<file path="src/rtl/mem_port_arbiter.sv">
// Unified memory port arbiter between instruction fetch and load/store.
// Data wins by default; a starvation counter forces a fetch grant.
module mem_port_arbiter #(
  parameter int ADDR_W     = 32,
  parameter int DATA_W     = 64,
  parameter int STARVE_MAX = 4
) (
  input  logic              clk,
  input  logic              rst,
  input  logic              if_req,
  input  logic [ADDR_W-1:0] if_addr,
  input  logic              if_abort,
  output logic [31:0]       if_rdata,
  output logic              if_ack,
  input  logic              d_req,
  input  logic              d_we,
  input  logic [ADDR_W-1:0] d_addr,
  input  logic [DATA_W-1:0] d_wdata,
  output logic [DATA_W-1:0] d_rdata,
  output logic              d_ack,
  output logic              mem_req,
  output logic              mem_we,
  output logic [ADDR_W-1:0] mem_addr,
  output logic [DATA_W-1:0] mem_wdata,
  input  logic [DATA_W-1:0] mem_rdata,
  input  logic              mem_ack,
  output logic              stall_if,
  output logic              stall_d,
  output logic              busy
);

  localparam int CNT_W = $clog2(STARVE_MAX + 1);

  typedef enum logic [1:0] {
    IDLE   = 2'd0,
    GNT_IF = 2'd1,
    GNT_D  = 2'd2
  } state_t;

  state_t            state_q, state_d;
  logic              mem_req_q, mem_req_d;
  logic              mem_we_q, mem_we_d;
  logic [ADDR_W-1:0] mem_addr_q, mem_addr_d;
  logic [DATA_W-1:0] mem_wdata_q, mem_wdata_d;
  logic              if_ack_q, if_ack_d;
  logic              d_ack_q, d_ack_d;
  logic [31:0]       if_rdata_q, if_rdata_d;
  logic [DATA_W-1:0] d_rdata_q, d_rdata_d;
  logic [CNT_W-1:0]  starve_q, starve_d;
  logic              abort_q, abort_d;

  logic              if_req_m;
  logic              d_req_m;
  logic              starve_full;
  logic [31:0]       if_slice;

  // A requester still holding req during its own ack cycle must not be re-granted.
  assign if_req_m    = if_req & ~if_ack_q;
  assign d_req_m     = d_req & ~d_ack_q;
  assign starve_full = (starve_q == CNT_W'(STARVE_MAX));
  assign if_slice    = mem_addr_q[2] ? mem_rdata[63:32] : mem_rdata[31:0];

  always_comb begin
    state_d     = state_q;
    mem_req_d   = mem_req_q;
    mem_we_d    = mem_we_q;
    mem_addr_d  = mem_addr_q;
    mem_wdata_d = mem_wdata_q;
    if_ack_d    = 1'b0;
    d_ack_d     = 1'b0;
    if_rdata_d  = if_rdata_q;
    d_rdata_d   = d_rdata_q;
    starve_d    = starve_q;
    abort_d     = abort_q;

    case (state_q)
      IDLE: begin
        if (if_req_m && (!d_req_m || starve_full)) begin
          state_d    = GNT_IF;
          mem_req_d  = 1'b1;
          mem_we_d   = 1'b0;
          mem_addr_d = if_addr;
          starve_d   = '0;
          abort_d    = 1'b0;
        end else if (d_req_m) begin
          state_d     = GNT_D;
          mem_req_d   = 1'b1;
          mem_we_d    = d_we;
          mem_addr_d  = d_addr;
          mem_wdata_d = d_wdata;
          if (!if_req_m) begin
            starve_d = '0;
          end else if (!starve_full) begin
            starve_d = starve_q + CNT_W'(1);
          end
        end
      end

      GNT_IF: begin
        if (if_abort) begin
          abort_d = 1'b1;
        end
        if (mem_ack) begin
          state_d    = IDLE;
          mem_req_d  = 1'b0;
          mem_we_d   = 1'b0;
          if_ack_d   = ~(abort_q | if_abort);
          if_rdata_d = if_slice;
        end
      end

      GNT_D: begin
        if (mem_ack) begin
          state_d   = IDLE;
          mem_req_d = 1'b0;
          mem_we_d  = 1'b0;
          d_ack_d   = 1'b1;
          d_rdata_d = mem_rdata;
        end
      end

      default: begin
        state_d   = IDLE;
        mem_req_d = 1'b0;
        mem_we_d  = 1'b0;
      end
    endcase
  end

  always_ff @(posedge clk) begin
    if (rst) begin
      state_q     <= IDLE;
      mem_req_q   <= 1'b0;
      mem_we_q    <= 1'b0;
      mem_addr_q  <= '0;
      mem_wdata_q <= '0;
      if_ack_q    <= 1'b0;
      d_ack_q     <= 1'b0;
      if_rdata_q  <= '0;
      d_rdata_q   <= '0;
      starve_q    <= '0;
      abort_q     <= 1'b0;
    end else begin
      state_q     <= state_d;
      mem_req_q   <= mem_req_d;
      mem_we_q    <= mem_we_d;
      mem_addr_q  <= mem_addr_d;
      mem_wdata_q <= mem_wdata_d;
      if_ack_q    <= if_ack_d;
      d_ack_q     <= d_ack_d;
      if_rdata_q  <= if_rdata_d;
      d_rdata_q   <= d_rdata_d;
      starve_q    <= starve_d;
      abort_q     <= abort_d;
    end
  end

  assign mem_req   = mem_req_q;
  assign mem_we    = mem_we_q;
  assign mem_addr  = mem_addr_q;
  assign mem_wdata = mem_wdata_q;
  assign if_ack    = if_ack_q;
  assign d_ack     = d_ack_q;
  assign if_rdata  = if_rdata_q;
  assign d_rdata   = d_rdata_q;
  assign stall_if  = if_req & ~if_ack_q;
  assign stall_d   = d_req & ~d_ack_q;
  assign busy      = (state_q != IDLE);

endmodule

</file>
<file path="config.mk">
export PLATFORM = ihp-sg13g2
export DESIGN_NAME = mem_port_arbiter
export DESIGN_NICKNAME = d
export VERILOG_FILES = /design/src/rtl/mem_port_arbiter.sv
export SDC_FILE = /design/constraint.sdc
export NUM_CORES = 1
export LEC_CHECK = 0
export BUFFER_PORTS_ARGS = -buffer_cell sg13g2_buf_2
export CAP_MARGIN = 20
export CORE_MARGIN = 20
export CORE_UTILIZATION = 51
export DETAILED_ROUTE_END_ITERATION = 10
export PLACE_DENSITY = 0.92
export SLEW_MARGIN = 5
export SYNTH_ARGS = -nofsm -noshare
export SYNTH_HDL_FRONTEND = slang
export SYNTH_SLANG_ARGS = --single-unit
export TNS_END_PERCENT = 10
</file>
<file path="constraint.sdc">
create_clock -name clk -period 1.1 [get_ports clk]
set_input_delay 0 -clock clk [delete_from_list [all_inputs] [get_ports clk]]
set_output_delay 0 -clock clk [all_outputs]
set_load 0.01 [all_outputs]
</file>
# Yosys cells after proc, flatten, opt, wreduce, memory -nomap -nowiden
# Cells that the tools add are included.
[word_totals] output_inout_bits=199 word_cells=69 regBits=202 in_bits=199
[classes] n_bitwise=10 addsub=1 eq_ne=8 n_mux=22 reduce_logical=17
[op_table] op="32-bit two-way mux" n=3
[op_table] op="3-bit two-way mux" n=4
[op_table] op="3-bit AND reduction" n=3
[op_table] op="1-bit two-way mux" n=8
[op_table] op="2-bit AND reduction" n=4
[op_table] op="1-bit NOT" n=7
[op_table] op="2-bit two-way mux" n=3
[op_table] op="1-bit one-hot mux with 2 select lines" n=3
[op_table] op="2-bit nonzero test" n=3
[op_table] op="2-bit inequality test, second input constant" n=2
[op_table] op="2-bit one-hot mux with 2 select lines" n=1
[op_table] op="2-bit OR reduction" n=2
[op_table] op="3-bit by 1-bit adder with 3-bit output, second input constant" n=1
[op_table] op="3-bit equality test, second input constant" n=1
[op_table] op="3-bit by 2-bit inequality test with 1-bit output, second input constant" n=1
[op_table] op="3-bit inequality test, second input constant" n=1
[op_table] op="3-bit OR reduction" n=1
[op_table] op="1-bit bitwise AND" n=2
[op_table] op="2-bit by 1-bit equality test with 1-bit output, second input constant" n=1
[op_table] op="2-bit equality test, second input constant" n=1
[op_table] op="2-bit logical NOT" n=1
[op_table] op="2-bit by 1-bit inequality test with 1-bit output, second input constant" n=1
[op_table] op="1-bit logical AND" n=1
[op_table] op="1-bit logical NOT" n=1
[op_table] op="2 further kinds" n=2

# Logic depth before layout (Yosys ltp)
# Gate-level depths: netlist (run 1).
[depth] ltp_word=7 depth_mapped=9 depth_no_buf=5

# Worst setup path after synthesis (run 1)
# Ideal clock, no wire load.
[synth_path] path_kind="register to register" startpoint="register if_ack_q (netlist: if_ack)" endpoint="register mem_addr_q[22] (netlist: mem_addr[22])" path_buffers=4 setup_ps=128 synth_period_minus_slack_ps=1050 arrival_ps=922 path_stages_with_launch=10 t_required_ps=972 slack_ps=50 path_cell_list="dfrbpq_1 > nand2b_2 > buf_8 > inv_8 > buf_16 > o21ai_1 > or2_1 > buf_8 > buf_16 > o21ai_1"
[synth_via] elab_chain_cells=5 elab_cells_between_ends=6 classes_between="mux: 1; bitwise: 2; reduce/logical: 3"
[synth_rtl] item="start, declared" line="45" text="logic if_ack_q, if_ack_d;"
[synth_rtl] item="start signal, assigned" line="149" text="if_ack_q <= if_ack_d;"
[synth_rtl] item="1-bit NOT *" line="58" text="assign if_req_m = if_req & ~if_ack_q;"
[synth_rtl] item="1-bit bitwise AND *" line="58"
[synth_rtl] item="1-bit logical AND *" line="78" text="if (if_req_m && (!d_req_m || starve_full)) begin"
[synth_rtl] item="2-bit nonzero test (no line)"
[synth_rtl] item="2-bit AND reduction (no line)"
[synth_rtl] item="end signal, assigned" line="147" text="mem_addr_q <= mem_addr_d;"
[synth_rtl] item="end, declared" line="43" text="logic [ADDR_W-1:0] mem_addr_q, mem_addr_d;"
# Every way passes the cells marked *; elsewhere a longest branch is shown, timed or not.
# A chain may end at the register's enable or synchronous reset.

# Worst setup path after layout (run 1)
[layout_path] startpoint="register if_ack_q (netlist: if_ack)" endpoint="register mem_addr_q[26] (netlist: mem_addr[26])"
# Same word-level chain as after synthesis.

==> results by group, run 1 <==
Final layout
  • Layout overhead on the synthesized area: 54.8%
  • Area occupied by multi-input gates: 0.00722 mm^2
  • Post-layout net count: between 2k and 2.5k
  • Final Cell Area: 0.0286 mm^2
  • Ant diodes: 0
  • Fillers: around 1.1k
  • Share of post-route cells with drive strength above 1: ~29%
  • Register area: approximately 0.01 mm^2

Synth
  • Synthesis Warnings: 1
  • Cells after synthesis: 1075
  • Main synth FF type: dfrbpq_1
  • Mapped cell area: ~0.018 mm^2
  • Top cell type's share of synthesized area: a little over half
  • Seq cells post-synth: roughly 200
  • Synthesized area per cell: 17.2 um^2
  • Dominant cells by area after synthesis: dfrbpq_1 54%, a21oi_1 6.5%, nand2_1 5.3%
  • Seq/Total Area, Yosys: 53.5%
  • Synth unique cells: 32
  • Post-synth top area cell: dfrbpq_1
  • Most common cell in the netlist: dfrbpq_1
  • Most common library cells after synthesis: 202 x dfrbpq_1, 135 x nand2_1, 133 x a21oi_1

Global routing
  • Total GRT Usage: between 10% and 20%
  • Largest net degree at the start of global routing: 9
  • First-pass GRT wire length: about 95000 um
  • Vias in the first global route: roughly 12k
  • Initial antenna violation count: 0
  • Gr ovfl total: 0

Die
  • I/O Pins: around 400
  • Die ar.: around 0.053 mm^2
  • Die Wd: approximately 230 um
  • Starting density of the core: 52.5%
  • Rows: 49
  • Core area: between 0.03 and 0.04 mm^2
  • DIE HEIGHT: ~230 um
  • Tap cell count: 0

Pwr
  • Clock Power Share: between 30% and 40%
  • Cell Pwr Density: 691 mW/mm^2
  • Internal power: 16000 uW
  • Combinational power share: between 10% and 20%
  • Worst vdd rail ir drop: 20700 uV
  • Leak: around 0.72 uW
  • NetSw: 3800 uW
  • Seq pwr share: between 50% and 60%
  • Switching part of the total: ~19%

Setup path
  • Slowest stage delay, CP: roughly 0.27 ns
  • Critical-path top delay cell: a221oi_1
  • Critical path, cell by cell: nand2b_2 > inv_8 > buf_4 > buf_8 > and2_1 > a221oi_1 > o21ai_1
  • Crit path max fanout: 8
  • Reg-to-reg startpoint: if_ack
  • Crit path DAT: approximately 1.3 ns
  • Worst setup startpoint: if_ack
  • Crit Path Class: flop to flop
  • Startpoint types: flop
  • Critical path required time: 1.26 ns
  • Buffers and inverters on the worst path: 3
  • Crit-path leading delay family: compound AO/OA/AOI/OAI gates
  • Crit path capture type: flop

Placed design
  • Placed cell area: 0.0241 mm^2
  • IO Port Bufs: between 300 and 400
  • Post-DP HPWL: 42300 um
  • Placer congestion estimate: about 0.62

STA
  • Pins over their fanout limit: 0
  • Slew @ Worst Pin: roughly 0.26 ns
  • Fmax: around 0.86 GHz
  • Slew Limit Headroom: between 80 and 90%
  • Hold Fails Final Rpt: 0
  • Fin crit share: 106%
  • Final setup vio count: 20
  • RSZ-0062 raised after global routing: yes
  • PnR worst setup slack: -0.0683 ns
  • Hold Slack: 0.0342 ns
  • Max-slew violation count: 0
  • Minimum clock period: roughly 1.2 ns
  • Clk_skew: 0.00908 ns

Detailed routing
  • DR WL/cell: approximately 35 um
  • Starting DRT DRC Count: around 1.2k
  • Post-DRT Antenna Nets: 0
  • DRT Pass-1 Iters: 5
  • Total vias in the final route: 12.4k
  • Post-route DRC: 0
  • Routed WL: between 60000 and 70000 um
  • DR vias/cell: 6.37

Clock tree
  • Clk slew on worst S/H paths: about 0.03 ns
  • H-tree depth: 2
  • Clk Latency, worst-skew pair: roughly 0.3 ns
  • CTS Sinks: ~200
  • Clock buffer depth: 3
  • Root Buffer: buf_8
  • Cts bufs inserted: 31
  • TritonCTS clock tree: built

Job
  • Max-Cap Viols: 0

Min path
  • HP Class: input port to flop
  • Hold Crit Start: d_addr[23]

Run status
  • Status: finished with violations
  • Failing checks: negative setup slack
[metrics by stage]
step / utilization [%] / total power, uW / worst slack [ns] / cells / setup TNS (ns)
4_1_cts: 80.0 / 19300 / -0.00953 / 1936 / -0.0136
5_1_grt: 81.3 / 20200 / -0.157 / 1950 / -4.77
6_report: 81.3 / 19800 / -0.0683 / 1950 / -0.398
3_3_place_gp: 68.5 / 12600 / -0.00243 / 1743 / -0.00813
2_1_floorplan: - / 11800 / 0.0496 / 1276 / 0
3_5_place_dp: 68.5 / 12700 / -0.0570 / 1744 / -1.66
[worst min-delay path, stage by stage]
cell and delay (ns):
buf_2 0.06, and2_1 0.08, a221oi_1 0.05, o21ai_1 0.07
[kinds of logic after synthesis]
logic type                count (synthesis)  share of synthesized area (%)
other                                     1                         0.0393
AOI/OAI and AO/OA                       268                           14.1
xor gates and xnor gates                  1                         0.0785
and+or+nand+nor                         456                           21.3
buffers and inverters                   115                           7.80
DFF                                     202                           53.5
muxes                                    32                           3.14
[sequential cells by signal, summed over array words and instances (netlist names)]
register,cells
state_q,2
starve_q,3
if_rdata,32
d_rdata,64
abort_q,1
d_ack,1
mem_req,1
mem_addr,32
if_ack,1
mem_we,1
mem_wdata,64
[final cells by class]
| class | count | area share (%) |
|---|---|---|
| repair buffers | 749 | 29.9 |
| inverters | 6 | 0.159 |
| clock buffers | 34 | 5.01 |
| tie cells | 202 | 5.12 |
| multi-input cells | 757 | 25.2 |
| flip-flops and latches | 202 | 34.6 |
[power by group through the flow]
stage / registers [uW] / logic (uW) / clock network [uW]
4_1_cts: 10600 / 2380 / 6330
5_1_grt: 10700 / 2840 / 6650
2_1_floorplan: 10800 / 1050 / 0
3_5_place_dp: 10700 / 2000 / 0
3_3_place_gp: 10700 / 1940 / 0
6_report: 10700 / 2680 / 6430
[timing repair]
action,in CTS,in global routing
endpoints found under the setup margin,95,155
setup buffers,3,14
hold endpoints to repair,173,0
hold buffers,155,0
gates resized for setup,13,64
pin swaps,4,20
gates cloned,0,0
[worst paths after layout]
kind         depth (start not counted)      endpoint  slack [ns]
max reg2reg                          7  mem_addr[26]       -0.07
min                                  4  mem_addr[23]        0.03
min reg2reg                          1        if_ack        0.29
max                                  7  mem_addr[26]       -0.07
[per-layer routing]
metal / track usage [%] / vias up / wire length [um]
Metal5: 0 / - / 157
Metal4: 3.57 / 25 / 8800
Metal3: 21.1 / 1087 / 25800
Metal2: 41.9 / 5896 / 33200
Metal1: - / 5419 / -
[cell usage in the layout, fill, tap and decap left out, drive strengths merged, types with 32 or more instances in the layout]
cell type    synthesis  layout
buf                109     628
nand2              136     136
dlygate4sd3          0     155
a221oi              32      32
dfrbpq             202     202
and2               100     100
a21oi              133     133
mux2                32      32
nor3                36      36
tiehi                1     202
nand3b              33      33
nand3               66      66
nor2                71      71
o21ai              101     101
No activity file was read; power rests on OpenSTA's default activity.
==> run 2: changes to the inputs <==
==> constraint.sdc (replaced) <==
create_clock -name clk -period 1.1 [get_ports clk]
set_input_delay 0 -clock clk [delete_from_list [all_inputs] [get_ports clk]]
set_output_delay 0 -clock clk [all_outputs]
set_load 0.05 [all_outputs]
==> run 2 against run 1 <==
Against the previous run:
- the run still ends with negative setup slack unresolved
- maximum frequency up 5.2%
- highest routed layer unchanged
- register-to-register slack better by 0.06 ns
- total power up 3.1%
- first-iteration DRC count up 6.6%
==> results by group, run 2 (synthesis gave the netlist of run 1 again) <==
STA
  • Slew @ Worst Pin: between 0.2 and 0.25 ns
  • Hold Fails Final Rpt: 0
  • Slew Limit Headroom: approximately nine tenths
  • Fmax: 0.900 GHz
  • Hold Slack: 0.00525 ns
  • Minimum clock period: roughly 1.1 ns
  • Setup TNS: -0.0205 ns
  • PnR worst setup slack: -0.0105 ns
  • Final setup vio count: 3
  • RSZ-0062 raised after global routing: yes
  • Clk_skew: between 0.008 and 0.009 ns
  • Pins over their fanout limit: 0
  • Fin crit share: 101%
  • Max-slew violation count: 0

Detailed routing
  • Starting DRT DRC Count: 1321
  • Post-route DRC: 0
  • Routed WL: about 70000 um
  • DR WL/cell: ~36 um
  • DR vias/cell: 6.40
  • Total vias in the final route: between 10k and 15k
  • DRT Pass-1 Iters: 5
  • Post-DRT Antenna Nets: 0

Die
  • Die Wd: 230 um
  • Die ar.: roughly 0.053 mm^2
  • DIE HEIGHT: approximately 230 um
  • Rows: between 40 and 50
  • Core area: ~0.035 mm^2
  • Tap cell count: 0
  • I/O Pins: 398
  • Starting density of the core: a little over half

Setup path
  • Critical path required time: 1.27 ns
  • Crit Path Class: flop to flop
  • Crit path max fanout: 7
  • Crit path DAT: about 1.3 ns
  • Startpoint types: flop
  • Crit path capture type: flop

Run status
  • Failing checks: negative setup slack
  • Status: finished with violations

Global routing
  • Gr ovfl total: 0
  • Initial antenna violation count: 0
  • Vias in the first global route: 11.8k
  • Total GRT Usage: roughly 16%
  • First-pass GRT wire length: ~94000 um
  • Largest net degree at the start of global routing: 9

Job
  • Max-Cap Viols: 0

Clock tree
  • TritonCTS clock tree: built
  • Clk Latency, worst-skew pair: 0.31 ns
  • CTS Sinks: slightly above 200
  • Root Buffer: buf_8
  • Clk slew on worst S/H paths: approximately 0.030 ns
  • H-tree depth: 2
  • Cts bufs inserted: 31
  • Clock buffer depth: 3

Pwr
  • Internal power: approximately 16000 uW
  • Cell Pwr Density: slightly above 700 mW/mm^2
  • Clock Power Share: between 30% and 40%
  • Worst vdd rail ir drop: about 16000 uV
  • Combinational power share: between 15 and 20%
  • Seq pwr share: 52.3%
  • Leak: roughly 0.7 uW
  • Switching part of the total: between 20% and 30%
  • NetSw: about 4400 uW

Placed design
  • IO Port Bufs: just under 400
  • Place WS: -0.0495 ns
  • Post-DP HPWL: ~43000 um
  • Placer congestion estimate: approximately 0.61

Final layout
  • Commonest non-fill, non-tap cells in the layout: 447 x buf_2, 202 x tiehi, 200 x dfrbpq_1
  • Fillers: 1135
  • Post-layout net count: 2144
  • Area occupied by multi-input gates: 0.00733 mm^2
  • Layout overhead on the synthesized area: 56.0%
  • Share of post-route cells with drive strength above 1: between 30% and 40%
  • Register area: slightly below 0.01 mm^2
  • Commonest non-fill, non-tap cell in the layout: buf_2
  • Ant diodes: 0

Min path
  • HP Class: input port to flop
==> run 2: cell count changes in the layout (fill, tap and decap cells not counted), sizes merged <==
cell	change
buf	-7
dlygate4sd3	+3
==> run 2: path summary, 6_finish.rpt <==
check	startpoint	to	slack (ns)	depth (start not counted)
max	state_q[0]	mem_wdata[23]	-0.01	6
max reg2reg	state_q[0]	mem_wdata[23]	-0.01	6
min reg2reg	abort_q	if_ack	0.29	1
min	d_addr[31]	mem_addr[31]	0.005	4
==> run 2: timing repair <==
action	4_1_cts	5_1_grt
resized for setup	8	96
endpoints found under the hold margin	174	0
setup buffers	3	3
endpoints found under the setup margin	90	175
hold buffers	158	0
pin swaps	5	55
==> run 2: layer usage <==
layer	GRT usage, %	share of wire [%]	wire (um)
Metal2	41.0	48	33100
Metal3	21.1	38	26500
Metal4	4.00	14	10000
Metal5	0	0.050	35
==> run 2: cell type report <==
cell class / instances / share of cell area (%)
Sequential cell: 202 / 34.3
Timing Repair Buffer: 745 / 30.0
Multi-Input combinational cell: 757 / 25.4
Tie cell: 202 / 5.09
Clock buffer: 34 / 4.97
Inverter: 6 / 0.157
==> run 2: through the flow <==
| step | area [um^2] | utilization, % | instances | power [uW] |
|---|---|---|---|---|
| finish | 28800 | 81.9 | 1946 | 20400 |
| global route | 28800 | 81.9 | 1946 | 20800 |
| CTS | 28300 | 80.4 | 1943 | 20000 |
| detailed placement | 24200 | 68.7 | 1748 | 13300 |
| global placement | 24200 | 68.7 | 1748 | 13300 |
| floorplan | 19900 | - | 1276 | 12400 |
==> run 2: power groups by stage <==
stage	Sequential, uW	Clock [uW]	Combinational, uW
floorplan	11300	0	1060
global placement	10700	0	2560
detailed placement	10700	0	2620
CTS	10600	6320	3000
global route	10700	6640	3440
finish	10700	6430	3290
==> run 2: worst max-delay path, cell delays in order (launching register included) <==
cell and delay (ns):
dfrbpq_2 0.20, nor2_2 0.11, and2_2 0.16, buf_4 0.13, buf_2 0.11, nand3_1 0.16
a21oi_2 0.12
==> run 3: changes to the inputs <==
TNS_END_PERCENT = 1   (was 10)
==> run 3 against run 2 <==
Against the previous run:
- the run still ends with negative setup slack unresolved
- non-clock buffer count rose by 12
- critical endpoint is now mem_wdata[46]
- utilization rose by 0.83 points
- clock skew barely moved
- die area did not move
- register-to-register slack got worse by 0.03 ns
- final area rose by 1.0%
- sequential share of layout area fell by 0.33 points
- highest routed layer unchanged
- setup slack got worse by 0.031 ns
- largest cell class unchanged
==> results by group, run 3 (synthesis gave the netlist of run 1 again) <==
Global routing
  • Gr ovfl total: 0
  • Initial antenna violation count: 0
  • Total GRT Usage: about 16%
  • First-pass GRT wire length: 95900 um
  • Vias in the first global route: between 10k and 15k
  • Largest net degree at the start of global routing: 9

Setup path
  • Reg-to-reg startpoint: if_ack
  • Startpoint types: flop
  • Worst path most repeated cell: buf_8
  • Critical-path top delay cell: dfrbpq_2
  • R2r worst-path depth: 8
  • Critical path, cell by cell: nand2b_2 > inv_8 > nand3_1 > buf_8 > buf_8 > buf_8 > nand3_1 > a21oi_1
  • Crit path DAT: around 1.3 ns
  • Crit path capture type: flop
  • Crit path max fanout: 8
  • Critical path required time: 1.26 ns
  • Slowest stage delay, CP: 0.18 ns
  • Reg2Reg Setup Slack: -0.04 ns
  • FF-to-FF End: mem_wdata[46]
  • Crit Path Class: flop to flop

STA
  • Fmax: between 0.8 and 0.9 GHz
  • Minimum clock period: between 1 and 1.5 ns
  • Slew Limit Headroom: between 90% and 100%
  • Fin crit share: 104%
  • Final setup vio count: 23
  • Hold Fails Final Rpt: 0
  • Hold Slack: around 0.035 ns
  • Clk_skew: 0.00811 ns
  • PnR worst setup slack: -0.0420 ns
  • Setup TNS: -0.273 ns
  • RSZ-0062 raised after global routing: yes
  • Pins over their fanout limit: 0
  • Slew @ Worst Pin: 0.222 ns
  • Max-slew violation count: 0

Die
  • Rows: 49
  • Tap cell count: 0
  • Starting density of the core: a little over half
  • I/O Pins: between 300 and 400
  • Core area: between 0.03 and 0.04 mm^2
  • Die Wd: 230 um
  • Die ar.: between 0.05 and 0.06 mm^2
  • DIE HEIGHT: ~230 um

Final layout
  • Commonest non-fill, non-tap cell in the layout: buf_2
  • Ant diodes: 0
  • Layout overhead on the synthesized area: 57.5%
  • Util after Layout: 82.7%
  • Post-layout net count: ~2.2k
  • Share of post-route cells with drive strength above 1: between 30% and 40%
  • Commonest non-fill, non-tap cells in the layout: 442 x buf_2, 202 x tiehi, 198 x dfrbpq_1
  • Fillers: 1092
  • Final Cell Area: 0.0291 mm^2

Min path
  • HP Class: input port to flop
  • Worst hold endpoint: mem_addr[22]
  • Hold path cells: 4
  • Hold Crit Start: d_addr[22]

Detailed routing
  • DR vias/cell: around 6.4
  • Metal3 WL: between 20000 and 30000 um
  • Total vias in the final route: 12.5k
  • DR WL/cell: about 36 um
  • Routed WL: 70700 um
  • DRT Pass-1 Iters: 5
  • Starting DRT DRC Count: approximately 1.2k
  • Post-DRT Antenna Nets: 0
  • Post-route DRC: 0
  • Metal4 routed WL: ~10000 um
  • Routed Metal2 length: approximately 34000 um

Pwr
  • NetSw: around 4400 uW
  • Switching part of the total: approximately 22%
  • Clock Power Share: around a third
  • Internal power: 16000 uW
  • Combinational power share: 16.2%
  • Cell Pwr Density: roughly 700 mW/mm^2
  • Seq pwr share: roughly 52%
  • Leak: 0.705 uW
  • Worst vdd rail ir drop: 17400 uV

Clock tree
  • TritonCTS clock tree: built
  • Clk Latency, worst-skew pair: approximately 0.30 ns
  • Clock buffer depth: 3
  • H-tree depth: 2
  • CTS Sinks: between 200 and 250
  • Root Buffer: buf_8
  • Cts bufs inserted: 31
  • Clk slew on worst S/H paths: 0.03 ns

Placed design
  • Placer congestion estimate: 0.614
  • Post-DP HPWL: between 40000 and 50000 um
  • Placed cell area: approximately 0.024 mm^2
  • IO Port Bufs: approximately 400
  • Place WS: -0.0495 ns

Run status
  • Status: finished with violations
  • Failing checks: negative setup slack

Job
  • Max-Cap Viols: 0
-- run 3: power by group through the flow --
stage	registers, uW	logic, uW	clock network [uW]
floorplan	11300	1060	0
global placement	10700	2560	0
detailed placement	10700	2620	0
CTS	10600	3000	6320
global route	10700	3460	6650
finish	10700	3310	6450
-- run 3: worst max path at each step --
| stage | from | to | slack (ns) | cells after the start |
|---|---|---|---|---|
| after floorplan | if_ack | mem_addr[10] | -0.03 | 9 |
| after global placement | starve_q[1] | mem_addr[9] | -0.01 | 7 |
| after detailed placement | starve_q[1] | mem_addr[9] | -0.05 | 7 |
| after CTS | if_ack | mem_wdata[15] | -0.03 | 6 |
| after global routing | if_ack | mem_wdata[46] | -0.09 | 7 |
| final | if_ack | mem_wdata[46] | -0.04 | 8 |
-- run 3: cell type report --
| type | count | area [um^2] | share of cell area [%] |
|---|---|---|---|
| sequential | 202 | 9900 | 34.0 |
| timing repair buffer | 757 | 8980 | 30.9 |
| multi-input combinational | 757 | 7280 | 25.0 |
| tie | 202 | 1470 | 5.04 |
| clock buffer | 34 | 1430 | 4.92 |
| inverter | 6 | 45.4 | 0.156 |
-- run 3: timing repair --
action,4_1_cts,5_1_grt
setup endpoints to repair,90,180
resized for setup,8,108
pin swaps,16,32
setup buffers,1,17
hold buffers,158,0
gates cloned,0,0
endpoints found under the hold margin,174,0
-- run 3: metal layers --
| metal | up-vias | track usage, % | share of wire [%] |
|---|---|---|---|
| Metal4 | 16 | 4.74 | 14 |
| Metal1 | 5425 | - | - |
| Metal2 | 6004 | 41.8 | 48 |
| Metal5 | - | 0 | 0.062 |
| Metal3 | 1101 | 21.2 | 38 |
-- run 3: per-stage QoR --
step	instances	total power [uW]
6_report	1958	20400
5_1_grt	1958	20800
4_1_cts	1941	20000
3_5_place_dp	1748	13300
3_3_place_gp	1748	13300
2_1_floorplan	1276	12400
-- run 3: worst max-delay path: cells and delay by family (launching register included) --
family | cells | cell delay (ns)
simple gates | 3 | 0.37
buf+inv | 4 | 0.36
flops | 1 | 0.18
compound gates | 1 | 0.10
